$ cat config.mk
export PLATFORM = ihp-sg13g2
export DESIGN_NAME = axi4_lite_register_bridge
export DESIGN_NICKNAME = d
export VERILOG_FILES = /design/src/rtl/axi4_lite_register_bridge.sv
export SDC_FILE = /design/constraint.sdc
export NUM_CORES = 1
export LEC_CHECK = 0
export ABC_CLOCK_PERIOD_IN_PS = 1950
export BUFFER_PORTS_ARGS = -buffer_cell sg13g2_buf_4
export CAP_MARGIN = 5
export CORE_MARGIN = 20
export CORE_UTILIZATION = 52
export CTS_BUF_LIST = sg13g2_buf_8 sg13g2_buf_16
export CTS_CLUSTER_DIAMETER = 100
export CTS_CLUSTER_SIZE = 5
export DETAILED_ROUTE_END_ITERATION = 16
export PLACE_DENSITY = 0.82
export SETUP_SLACK_MARGIN = 0.3
export SYNTH_ARGS = -nofsm -noshare
export SYNTH_HDL_FRONTEND = slang
export SYNTH_SLANG_ARGS = --single-unit
export TNS_END_PERCENT = 10
$ cat constraint.sdc
create_clock -name aclk -period 1.95 [get_ports aclk]
set_input_delay 0.2925 -clock aclk [delete_from_list [all_inputs] [get_ports aclk]]
set_output_delay 0.2925 -clock aclk [all_outputs]
set_load 0.02 [all_outputs]
$ cat src/rtl/axi4_lite_register_bridge.sv
// AXI4-Lite slave exposing a small bank of word-wide registers.
// Writes land in register_out (byte-strobed). Reads return the live register_in bank.
// Each committed write pulses wr_en for one cycle and each accepted read pulses rd_en for one cycle.
// The write and read channels run as two independent two-state machines.
module axi4_lite_register_bridge #(
  parameter int N       = 4,
  parameter int CLOG2_W = 2,
  parameter int W       = 2**CLOG2_W,
  parameter int A       = 32
) (
  input  logic                 aclk,
  input  logic                 areset,
  input  logic [A-1:0]         awaddr,
  input  logic                 awvalid,
  output logic                 awready,
  input  logic [8*N-1:0]       wdata,
  input  logic [N-1:0]         wstrb,
  input  logic                 wvalid,
  output logic                 wready,
  output logic [1:0]           bresp,
  output logic                 bvalid,
  input  logic                 bready,
  input  logic [A-1:0]         araddr,
  input  logic                 arvalid,
  output logic                 arready,
  output logic [8*N-1:0]       rdata,
  output logic [1:0]           rresp,
  output logic                 rvalid,
  input  logic                 rready,
  input  logic [W*8*N-1:0]     register_in,
  output logic [W*8*N-1:0]     register_out,
  output logic [W-1:0]         wr_en,
  output logic [W-1:0]         rd_en,
  output logic [8*N-1:0]       reg_wdata
);

  localparam int DW = 8 * N;
  localparam int LB = (N == 8) ? 3 : 2;
  localparam int IH = CLOG2_W + LB;

  localparam logic [0:0] W_IDLE = 1'b0;
  localparam logic [0:0] W_RESP = 1'b1;
  localparam logic [0:0] R_IDLE = 1'b0;
  localparam logic [0:0] R_DATA = 1'b1;

  localparam logic [1:0] RESP_OKAY   = 2'b00;
  localparam logic [1:0] RESP_SLVERR = 2'b10;

  // Only 4-byte and 8-byte words are supported; any other width is flagged at run time.
  if (!(N == 4 || N == 8)) begin : g_bad_n
    always_ff @(posedge aclk) begin
      assert (N == 4 || N == 8) else $error("axi4_lite_register_bridge: N must be 4 or 8");
    end
  end

  // An address is in range only when every bit above the word index is clear.
  function automatic logic addr_in_range(input logic [A-1:0] addr);
    return (addr >> IH) == '0;
  endfunction

  function automatic logic [CLOG2_W-1:0] addr_word(input logic [A-1:0] addr);
    return addr[IH-1:LB];
  endfunction

  function automatic logic [W-1:0] word_onehot(input logic [CLOG2_W-1:0] idx);
    return W'(1) << idx;
  endfunction

  logic [0:0]         w_state;
  logic [0:0]         r_state;
  logic               aw_got_p0;
  logic               w_got_p0;
  logic [A-1:0]       aw_addr_p0;
  logic [DW-1:0]      wdata_p0;
  logic [N-1:0]       wstrb_p0;

  logic               aw_fire;
  logic               w_fire;
  logic               ar_fire;
  logic               commit;
  logic [A-1:0]       cmt_addr;
  logic [DW-1:0]      cmt_data;
  logic [N-1:0]       cmt_strb;
  logic [CLOG2_W-1:0] cmt_idx;
  logic               cmt_ok;
  logic [CLOG2_W-1:0] rd_idx;
  logic               rd_ok;

  // Ready outputs come from state only, and they are held low while reset is asserted.
  assign awready = !areset && (w_state == W_IDLE) && !aw_got_p0;
  assign wready  = !areset && (w_state == W_IDLE) && !w_got_p0;
  assign arready = !areset && (r_state == R_IDLE);

  // Commit takes the AW/W half that arrives this cycle, or the half held from an earlier cycle.
  always_comb begin
    aw_fire  = awvalid && awready;
    w_fire   = wvalid && wready;
    ar_fire  = arvalid && arready;
    commit   = (aw_got_p0 || aw_fire) && (w_got_p0 || w_fire);
    cmt_addr = aw_fire ? awaddr : aw_addr_p0;
    cmt_data = w_fire ? wdata : wdata_p0;
    cmt_strb = w_fire ? wstrb : wstrb_p0;
    cmt_idx  = addr_word(cmt_addr);
    cmt_ok   = addr_in_range(cmt_addr);
    rd_idx   = addr_word(araddr);
    rd_ok    = addr_in_range(araddr);
  end

  // Holding registers for whichever of AW/W is accepted first (data path, not reset).
  always_ff @(posedge aclk) begin
    if (aw_fire) begin
      aw_addr_p0 <= awaddr;
    end
    if (w_fire) begin
      wdata_p0 <= wdata;
      wstrb_p0 <= wstrb;
    end
  end

  // Write channel FSM: collect AW and W, commit the bytes, then hold B until it is accepted.
  always_ff @(posedge aclk) begin
    if (areset) begin
      w_state      <= W_IDLE;
      aw_got_p0    <= 1'b0;
      w_got_p0     <= 1'b0;
      bvalid       <= 1'b0;
      bresp        <= RESP_OKAY;
      wr_en        <= '0;
      reg_wdata    <= '0;
      register_out <= '0;
    end else begin
      wr_en <= '0;
      if (commit) begin
        aw_got_p0 <= 1'b0;
        w_got_p0  <= 1'b0;
        w_state   <= W_RESP;
        bvalid    <= 1'b1;
        if (cmt_ok) begin
          bresp     <= RESP_OKAY;
          wr_en     <= word_onehot(cmt_idx);
          reg_wdata <= cmt_data;
          for (int k = 0; k < N; k++) begin
            if (cmt_strb[k]) begin
              register_out[cmt_idx*DW + k*8 +: 8] <= cmt_data[k*8 +: 8];
            end
          end
        end else begin
          bresp <= RESP_SLVERR;
        end
      end else begin
        if (aw_fire) begin
          aw_got_p0 <= 1'b1;
        end
        if (w_fire) begin
          w_got_p0 <= 1'b1;
        end
        if (w_state == W_RESP && bready) begin
          bvalid  <= 1'b0;
          w_state <= W_IDLE;
        end
      end
    end
  end

  // Read channel FSM: sample register_in on AR acceptance, then hold R until it is accepted.
  always_ff @(posedge aclk) begin
    if (areset) begin
      r_state <= R_IDLE;
      rvalid  <= 1'b0;
      rresp   <= RESP_OKAY;
      rdata   <= '0;
      rd_en   <= '0;
    end else begin
      rd_en <= '0;
      if (ar_fire) begin
        r_state <= R_DATA;
        rvalid  <= 1'b1;
        if (rd_ok) begin
          rresp <= RESP_OKAY;
          rdata <= register_in[rd_idx*DW +: DW];
          rd_en <= word_onehot(rd_idx);
        end else begin
          rresp <= RESP_SLVERR;
          rdata <= '0;
        end
      end else if (r_state == R_DATA && rready) begin
        rvalid  <= 1'b0;
        r_state <= R_IDLE;
      end
    end
  end

endmodule
==> flow_summary.yaml, run 1 <==
outcome:
  status: "complete, no violations"
clock_network:
  cts_sinks: 272
  htree_levels: 3
  tritoncts: "done"
  hold_buffers: 0
  clock-root-buffer: "buf_8"
  cts_made_buffers: 64
  path_clk_slew_ns: 0.02
  cts.path.max_buffers: 3
  insertion_delay_ns: 0.33
global_route:
  grt_max_degree: 9
  gr-total-overflow: 0
  grt.total_usage_pct: 13.7
  grt_pass1_vias: 11800
  antenna_found_initial: 0
  grt_pass1_wl_mm: 95.1
sta:
  min_period_over_period_pct: 85.9
  setup_slack_ns: 0.275
  min_period_ns: 1.68
  setup_viol: 0
  holdWs_ns: 0.164
  tightest_slew_ns: 0.414
  slew_viol_final: 0
  tns_ns: 0
  drv_fanout: 0
  finalHoldViolCount: 0
  slew_headroom_pct: 83.5
  fin_worst_skew_ns: 0.0130
  rsz0062_at_grt: "yes"
  clock.fmax_mhz: 597
cells_and_area:
  final_net_count: 2185
  drive_gt1_share_pct: 29.2
  antenna-diode-count: 0
  utilization_pct: 80.9
  final_cell_count_no_fill: 1950
  n_fill_cell: 1485
  layout-area-overhead-vs-synth_pct: 51.5
worst_setup_path:
  r2r_slack_ns: 0.27
  path_buf_inv: 4
  cp_data_required_time_ns: 2.14
  crit_arrival_ns: 1.87
  crit_fanout: 8
  end_kind: "flip-flop"
  critPathMaxStageDelay_ns: 0.28
  critPathSlowestCell: "or3_2"
  worstSetupPathType: "flip-flop to flip-flop"
  cp_cell_sequence: "nor4_2, nand4_1, or3_2, a221oi_1, buf_2, buf_8, buf_2, buf_2, a221oi_1"
  start_kind: "flip-flop"
  crit_top_cell: "buf_2"
  path_delay_family: "simple AND/OR/NAND/NOR gates"
floorplan:
  fp.dieH_um: 249
  io_pins: 444
  start_util_pct: 53.4
  core_um2: 42600
  rows: 54
  die_w_um: 249
  dieArea_um2: 62100
  n_tap_cell: 0
synthesis:
  synth_comb_area_leader: "simple AND/OR/NAND/NOR gates"
  ys_ff_latch: 272
  ys_types: 31
  seq_area_frac_synth_pct: 58.5
  syn_inst: 1122
  yosys.area_share.simple_pct: 12.2
  avgSynthCellArea_um2: 20.3
  synth_compound_area_share_pct: 11.6
  synth_warnings: 1
  synth_area_um2: 22800
  synth_mux_area_share_pct: 10.9
  synth_xor_xnor_area_share_pct: 0
detailed_routing:
  wl_per_cell_um: 33.7
  wl_metal3_mm: 30.0
  drtAntennaViolNets: 0
  via_per_inst: 5.77
  drc: 0
  drt-total-wl_mm: 65.8
  routed-wl-metal4_mm: 2.11
  metal2_length_mm: 33.6
  dr.pass1.iters: 4
  vias: 11300
  first_iter_violations: 620
place:
  routabilityCongestion: 0.696
  io_buffer_count: 437
  dp_slack_ns: 0.0174
  dp_cells: 1869
  hpwlAfterDp_mm: 53.5
hold_path:
  hp-class: "input pin to flip-flop"
pwr:
  sequentialPowerShare_pct: 51.4
  power.density_nw_per_um2: 458
  swShare_pct: 16.5
  power.switching_w: 0.00261
  p_clk_share_pct: 40.6
  ir_worst_vdd_v: 0.0101
  pwr-share-comb_pct: 8.0
  p_leak_nw: 850
  internal-power_w: 0.0132
flow_run:
  max_cap_violations: 0
==> worst register-to-register path: cells and delay by family (launching register included) <==
kind,cells,stage delay [ns]
buf+inv,4,0.46
simple gates,3,0.62
compound gates,2,0.27
flops,1,0.18
==> cells in the final DEF (no fill, tap or decap), types with 3 or more instances in the layout <==
cell type | netlist | routed
a21oi_1 | 8 | 8
a21oi_2 | 3 | 3
a221oi_1 | 129 | 129
a22oi_1 | 32 | 32
and2_1 | 29 | 28
buf_1 | 78 | 110
buf_16 | 0 | 56
buf_2 | 22 | 29
buf_4 | 4 | 446
buf_8 | 0 | 19
dfrbpq_1 | 272 | 269
dfrbpq_2 | 0 | 3
inv_1 | 129 | 129
mux2_1 | 69 | 69
mux4_1 | 32 | 32
nand2_1 | 10 | 10
nand2_2 | 5 | 5
nand2b_1 | 48 | 46
nand3_1 | 5 | 5
nand3b_1 | 33 | 33
nand4_1 | 3 | 3
nor2_1 | 108 | 107
nor3_1 | 36 | 36
nor4_1 | 21 | 19
o21ai_1 | 33 | 33
or3_1 | 4 | 3
tiehi | 1 | 272
==> logic make-up (layout without fill, tap and decap cells) <==
group,Yosys count,after routing
and+or+nand+nor,308,308
AOI/OAI and AO/OA,206,206
buffers and inverters,233,789
other,2,274
muxes,101,101
DFF,272,272
==> flip-flops by register name (all words and copies together) (netlist names) <==
name	flops
rresp	1
aw_addr_p0	30
rdata	32
wr_en	4
aw_got_p0	1
reg_wdata	32
r_state	1
bresp	1
w_got_p0	1
register_out	128
w_state	1
rd_en	4
wdata_p0	32
wstrb_p0	4
==> stage by stage <==
stage / total power [W] / cell area [um^2]
after global placement: 0.00935 / 31500
final: 0.0158 / 34500
after detailed placement: 0.00939 / 31500
after floorplan: 0.00887 / 24700
after CTS: 0.0158 / 34300
after global routing: 0.0161 / 34500
==> synth_stat cells (all sizes together) <==
| cell | count | share of area (%) |
|---|---|---|
| a21o | 1 | 0.056 |
| a21oi | 11 | 0.51 |
| a221oi | 129 | 8.2 |
| a22oi | 32 | 1.5 |
| and2 | 29 | 1.2 |
| and3 | 1 | 0.056 |
| buf | 104 | 3.6 |
| dfrbpq | 272 | 59 |
| inv | 129 | 3.1 |
| mux2 | 69 | 5.5 |
| mux4 | 32 | 5.4 |
| nand2 | 15 | 0.56 |
| nand2b | 48 | 1.9 |
| nand3 | 5 | 0.20 |
| nand3b | 33 | 1.8 |
| nand4 | 3 | 0.14 |
| nor2 | 108 | 3.4 |
| nor2b | 2 | 0.080 |
| nor3 | 37 | 1.5 |
| nor4 | 21 | 1.0 |
| o21ai | 33 | 1.3 |
| or2 | 1 | 0.040 |
| or3 | 4 | 0.22 |
| or4 | 1 | 0.064 |
| tiehi | 1 | 0.032 |
| tielo | 1 | 0.032 |
==> layout make-up <==
cell class | count | area [um^2] | share of cell area, %
Inverter | 129 | 702 | 2.04
Multi-Input combinational cell | 615 | 7940 | 23.0
Tie cell | 274 | 1990 | 5.77
Timing Repair Buffer | 594 | 7750 | 22.5
Clock buffer | 66 | 2780 | 8.05
Sequential cell | 272 | 13300 | 38.7
==> power by group through the flow <==
stage                     registers [W]  logic [W]  clock network [W]
after detailed placement        0.00817    0.00123                  0
after global routing            0.00814    0.00138            0.00662
after CTS                       0.00812    0.00124            0.00642
after global placement          0.00815    0.00120                  0
after floorplan                 0.00812   0.000743                  0
final                           0.00812    0.00127            0.00641
==> worst paths after layout <==
check                     from                 to  depth (start not counted)
max              aw_addr_p0[5]   register_out[13]                          9
min                 awaddr[15]     aw_addr_p0[15]                          2
min reg2reg  register_out[117]  register_out[117]                          2
max reg2reg      aw_addr_p0[5]   register_out[13]                          9
==> repair_timing <==
| action | CTS | global route |
|---|---|---|
| resized for setup | 2 | 17 |
| pin swaps | 3 | 14 |
| endpoints found under the setup margin | 113 | 153 |
| setup buffers | 6 | 9 |
==> layer usage <==
layer | up-vias | global-route usage (%) | part of all wire, %
Metal3 | 308 | 22.2 | 46
Metal5 | - | 0 | 0.018
Metal2 | 5280 | 33.3 | 51
Metal1 | 5666 | - | -
Metal4 | 6 | 0.508 | 3.2
No activity file was read; power rests on OpenSTA's default activity.
==> inputs of run 2 (changes only) <==
- CELL_PAD_IN_SITES_DETAIL_PLACEMENT: unset -> 1
- CELL_PAD_IN_SITES_GLOBAL_PLACEMENT: unset -> 1
- CORE_UTILIZATION: 52 -> 41
- PLACE_DENSITY: 0.82 -> unset
- PLACE_DENSITY_LB_ADDON: unset -> 0.1
==> run 2 against run 1 <==
Compared with the run above:
- final cell count is 0.46% lower
- clock power is essentially flat
- fmax grew 4.2%
- highest routed layer is now Metal4
- via count fell by 5.9%
- critical path type unchanged
- wire length shrank 1.1%
==> flow_summary.yaml, run 2 (synthesis results as in run 1) <==
cells_and_area:
  layout-area-overhead-vs-synth_pct: 51.3
  final_cell_count_no_fill: 1941
  drive_gt1_share_pct: 29.4
  most-common-layout-cells: "447 x buf_4, 272 x tiehi, 269 x dfrbpq_1"
  final_common_cell: "buf_4"
  antenna-diode-count: 0
  final_net_count: 2176
  final_area_um2: 34400
  largest_reg_flops: 128
  multi_input_area_um2: 7960
  top_register: "register_out"
  n_fill_cell: 3256
  register_area_um2: 13300
sta:
  clock.fmax_mhz: 622
  tns_ns: 0
  setup_slack_ns: 0.341
  holdWs_ns: 0.162
  setup_viol: 0
  slew_viol_final: 0
  finalHoldViolCount: 0
  tightest_slew_ns: 0.361
  fin_worst_skew_ns: 0.0119
  min_period_over_period_pct: 82.5
  slew_headroom_pct: 85.6
  min_period_ns: 1.61
  rsz0062_at_grt: "yes"
  drv_fanout: 0
clock_network:
  htree_levels: 3
  clock-root-buffer: "buf_8"
  hold_buffers: 0
  cts_sinks: 272
  cts_made_buffers: 64
  insertion_delay_ns: 0.33
  tritoncts: "done"
  path_clk_slew_ns: 0.02
  cts.path.max_buffers: 3
worst_setup_path:
  reg2reg_to: "register_out[96]"
  r2r_slack_ns: 0.34
  crit-reg2reg-launch: "aw_addr_p0[8]"
  start_kind: "flip-flop"
  cp_cell_sequence: "nor4_2, nand4_1, or3_2, buf_8, a21oi_2, buf_8, nand3_1, buf_2, a221oi_1"
  path_delay_family: "simple AND/OR/NAND/NOR gates"
  cp_data_required_time_ns: 2.12
  worstSetupPathType: "flip-flop to flip-flop"
  critPathSlowestCell: "or3_2"
  crit_top_cell: "buf_8"
  end_kind: "flip-flop"
  critPathMaxStageDelay_ns: 0.23
  crit_arrival_ns: 1.78
  crit_fanout: 8
  rr_worst_depth: 9
  path_buf_inv: 3
detailed_routing:
  first_iter_violations: 394
  wl_per_cell_um: 33.5
  drc: 0
  vias: 10600
  drt-total-wl_mm: 65.1
  via_per_inst: 5.46
  dr.pass1.iters: 5
  drtAntennaViolNets: 0
place:
  hpwlAfterDp_mm: 53.9
  io_buffer_count: 437
  dp_slack_ns: 0.0683
  routabilityCongestion: 0.671
  dp_cells: 1868
  post_dp_cell_area_um2: 31500
hold_path:
  min_from: "awaddr[7]"
  hp-class: "input pin to flip-flop"
  hold_path_end: "aw_addr_p0[7]"
  holdPathStages: 2
global_route:
  grt_pass1_wl_mm: 94.6
  antenna_found_initial: 0
  grt.total_usage_pct: 10.9
  grt_pass1_vias: 11900
  grt_max_degree: 9
  gr-total-overflow: 0
pwr:
  p_leak_nw: 1350
  p_clk_share_pct: 40.6
  swShare_pct: 16.7
  internal-power_w: 0.0132
  ir_worst_vdd_v: 0.0181
  power.density_nw_per_um2: 460
  pwr-share-comb_pct: 8.1
  power.switching_w: 0.00265
  sequentialPowerShare_pct: 51.3
floorplan:
  rows: 61
  start_util_pct: 42.0
  fp.dieH_um: 276
  die_w_um: 276
  n_tap_cell: 0
  dieArea_um2: 76000
  core_um2: 54200
  io_pins: 444
outcome:
  status: "complete, no violations"
flow_run:
  max_cap_violations: 0
[run 2: worst max-delay path by stage]
| stage | slack, ns | to | cells after the start | from |
|---|---|---|---|---|
| 2_1_floorplan | 0.34 | register_out[0] | 9 | areset |
| 3_3_place_gp | 0.09 | register_out[95] | 8 | awaddr[8] |
| 3_5_place_dp | 0.07 | register_out[42] | 10 | awaddr[8] |
| 4_1_cts | 0.30 | register_out[77] | 8 | w_state |
| 5_1_grt | 0.23 | register_out[45] | 9 | aw_addr_p0[8] |
| 6_report | 0.34 | register_out[96] | 9 | aw_addr_p0[8] |
[run 2: per-layer routing]
metal | routed length (um) | track usage (%)
Metal2 | 33300 | 25.4
Metal3 | 31000 | 18.8
Metal4 | 779 | 0.180
Metal5 | 0 | 0
[run 2: layout make-up]
| type | instances | area share, % |
|---|---|---|
| sequential | 272 | 38.7 |
| timing repair buffer | 585 | 22.3 |
| clock buffer | 66 | 8.06 |
| multi-input combinational | 615 | 23.1 |
| tie | 274 | 5.77 |
| inverter | 129 | 2.04 |
[run 2: power by group through the flow]
stage          combinational (W)  clock [W]  sequential (W)
2_1_floorplan           0.000743          0         0.00812
3_3_place_gp             0.00124          0         0.00816
3_5_place_dp             0.00127          0         0.00817
4_1_cts                  0.00128    0.00647         0.00812
5_1_grt                  0.00141    0.00668         0.00815
6_report                 0.00129    0.00643         0.00812
[run 2: what timing repair did]
action / CTS / global route
setup buffers: 3 / 4
gates resized for setup: 2 / 21
endpoints found under the setup margin: 101 / 155
pin swaps: 3 / 10
[run 2: through the flow]
stage	utilization, %	power [W]
6_report	63.5	0.0158
5_1_grt	63.5	0.0162
4_1_cts	63.3	0.0159
3_5_place_dp	58.1	0.00944
3_3_place_gp	58.1	0.00939
2_1_floorplan	-	0.00887
==> inputs of run 3 (changes only) <==
- ABC_AREA: unset -> 1
- ABC_CLOCK_PERIOD_IN_PS: 1950 -> 1300
- CORE_UTILIZATION: 41 -> 37
- clock period: 1.95 -> 1.3 ns (I/O delays scaled with it)
==> run 3 against run 2 <==
Compared with the run above:
- the flow now finishes with violations (setup timing)
- die area up 21%
- combinational power rose to 2.5 times the previous value
- fmax down 21%
- hold slack worse by 0.11 ns
- sequential power up 47%
- sequential cell count unchanged
- sequential share of layout area down 6.0 points
- clock-buffer cell count unchanged
- largest cell class unchanged
==> flow_summary.yaml, run 3 <==
flow_run:
  max_cap_violations: 0
cells_and_area:
  n_fill_cell: 4333
  final_cell_count_no_fill: 2598
  register_area_um2: 13300
  drive_gt1_share_pct: 40.3
  most-common-layout-cells: "472 x buf_4, 272 x tiehi, 269 x dfrbpq_1"
  final_common_cell: "buf_4"
  multi_input_area_um2: 10700
  layout-area-overhead-vs-synth_pct: 59.8
  top_register: "register_out"
  final_area_um2: 40800
  antenna-diode-count: 0
  final_net_count: 2828
  largest_reg_flops: 128
synthesis:
  synth_xor_xnor_area_share_pct: 0
  ys_ff_latch: 272
  synthTopCellsByArea: "dfrbpq_1 52%, nand2_1 8.0%, o21ai_1 5.6%"
  ys_types: 29
  yosysTopAreaCellShare_pct: 52.2
  synth-main-ff-cell: "dfrbpq_1"
  synth_warnings: 1
  synth_mux_area_share_pct: 0.284
  yosys.area_share.simple_pct: 30.6
  synth_compound_area_share_pct: 9.13
  synth_area_um2: 25500
  syn_inst: 1586
  yosys.area.top_type: "dfrbpq_1"
  seq_area_frac_synth_pct: 52.2
  avgSynthCellArea_um2: 16.1
  yosys-top-cells-count: "280 x nand2_1, 272 x dfrbpq_1, 157 x o21ai_1"
  synth_comb_area_leader: "simple AND/OR/NAND/NOR gates"
  yosysMostFrequentCell: "nand2_1"
worst_setup_path:
  critPathSlowestCell: "dfrbpq_2"
  crit_arrival_ns: 2.25
  path_buf_inv: 20
  start_kind: "flip-flop"
  reg2reg_to: "aw_addr_p0[9]"
  cp_data_required_time_ns: 1.53
  path_delay_family: "buffers and inverters"
  crit_top_cell: "buf_2"
  cp_cell_sequence: "nor2_2, buf_2, buf_8, buf_16, nand4_1, nand2_2, buf_1, buf_1, buf_2, buf_2, buf_2, buf_2, buf_2, buf_2, buf_1, buf_1, buf_1, buf_2, buf_2, buf_2, buf_2, buf_2, buf_1"
  r2r_slack_ns: -0.73
  crit-reg2reg-launch: "w_state"
  worstSetupPathType: "flip-flop to flip-flop"
  end_kind: "flip-flop"
  critPathMaxStageDelay_ns: 0.19
  crit_fanout: 8
  rr_worst_depth: 23
detailed_routing:
  vias: 13400
  first_iter_violations: 560
  drc: 0
  drtAntennaViolNets: 0
  dr.pass1.iters: 4
  via_per_inst: 5.17
  drt-total-wl_mm: 78.3
  wl_per_cell_um: 30.2
pwr:
  p_leak_nw: 1790
  pwr-share-comb_pct: 13.0
  power.density_nw_per_um2: 609
  ir_worst_vdd_v: 0.0156
  internal-power_w: 0.0202
  design_power_total_w: 0.0249
  p_clk_share_pct: 39.1
  power.switching_w: 0.00466
  sequentialPowerShare_pct: 47.9
  swShare_pct: 18.8
clock_network:
  clock-root-buffer: "buf_8"
  cts_made_buffers: 64
  cts_sinks: 272
  insertion_delay_ns: 0.35
  cts.path.max_buffers: 3
  tritoncts: "done"
  path_clk_slew_ns: 0.02
  htree_levels: 3
sta:
  setup_slack_ns: -0.726
  slew_headroom_pct: 82.1
  fin_worst_skew_ns: 0.00905
  min_period_ns: 2.03
  clock.fmax_mhz: 493
  finalHoldViolCount: 0
  min_period_over_period_pct: 156
  drv_fanout: 0
  tightest_slew_ns: 0.449
  holdWs_ns: 0.0559
  rsz0062_at_grt: "yes"
  slew_viol_final: 0
  setup_viol: 201
global_route:
  grt_pass1_wl_mm: 113
  metal4_usage_pct: 0.185
  grt_util_metal2_pct: 26.1
  grt-busiest-layer: "Metal2"
  grtUsagemetal3_pct: 17.5
  grt_pass1_vias: 14700
  grt.total_usage_pct: 10.8
  gr-total-overflow: 0
  antenna_found_initial: 0
  grt_max_degree: 9
floorplan:
  dieArea_um2: 91600
  core_um2: 67400
  fp.dieH_um: 303
  start_util_pct: 37.9
  rows: 68
  io_pins: 444
  die_w_um: 303
  n_tap_cell: 0
outcome:
  status: "complete, but fails checks"
  violations: "setup timing"
hold_path:
  hold_path_end: "aw_addr_p0[29]"
  holdPathStages: 3
  hp-class: "input pin to flip-flop"
  min_from: "awaddr[29]"
place:
  dp_slack_ns: -0.622
  hpwlAfterDp_mm: 62.9
  post_dp_cell_area_um2: 36300
  dp_cells: 2487
  routabilityCongestion: 0.631
  io_buffer_count: 437
==> run 3: cell families (layout without fill, tap and decap cells) <==
kind of cell,Yosys count,count (layout)
compound gates,257,257
simple gates,820,820
flops,272,272
other cells,2,274
mux,4,4
buf+inv,231,971
==> run 3: per-stage QoR <==
step	utilization [%]	setup TNS, ns
final	60.6	-96.46
after global routing	60.6	-123.21
after CTS	59.5	-76.79
after detailed placement	53.9	-105.71
after global placement	53.9	-96.24
after floorplan	-	-49.61
==> run 3: cell type report <==
cell class | instances | area share (%)
Timing Repair Buffer | 817 | 28.0
Tie cell | 274 | 4.87
Clock buffer | 66 | 6.81
Inverter | 83 | 1.29
Clock inverter | 5 | 0.0667
Sequential cell | 272 | 32.7
Multi-Input combinational cell | 1081 | 26.2
==> run 3: metal layers <==
metal / wire length (um) / vias to the layer above
Metal4: 1310 / 2
Metal5: 49 / -
Metal1: - / 7177
Metal2: 42000 / 6085
Metal3: 35000 / 164
==> run 3: tightest hold or removal path, cell delays in order <==
cell     delay (ns)
buf_4          0.06
nand3_1        0.05
nand2_2        0.06
==> run 3: timing repair <==
| item | in CTS | in global routing |
|---|---|---|
| hold buffers | 1 | 0 |
| setup endpoints to repair | 249 | 253 |
| setup buffers | 25 | 14 |
| endpoints found under the hold margin | 1 | 0 |
| resized for setup | 127 | 96 |
| pin swaps | 51 | 64 |
==> run 3: how the worst max path moves through the flow <==
stage	start	to	slack, ns	cells past startpoint
floorplan	areset	register_out[15]	-0.32	18
global placement	areset	register_out[18]	-0.54	18
detailed placement	areset	register_out[39]	-0.62	18
CTS	w_state	register_out[20]	-0.52	17
global route	w_state	aw_addr_p0[9]	-0.79	23
finish	w_state	aw_addr_p0[9]	-0.73	23
==> run 3: power by group through the flow <==
stage / clock (W) / sequential [W] / combinational [W]
6_report: 0.00972 / 0.0119 / 0.00323
3_3_place_gp: 0 / 0.0120 / 0.00277
5_1_grt: 0.0101 / 0.0119 / 0.00350
4_1_cts: 0.00980 / 0.0119 / 0.00304
3_5_place_dp: 0 / 0.0120 / 0.00286
2_1_floorplan: 0 / 0.0120 / 0.00128
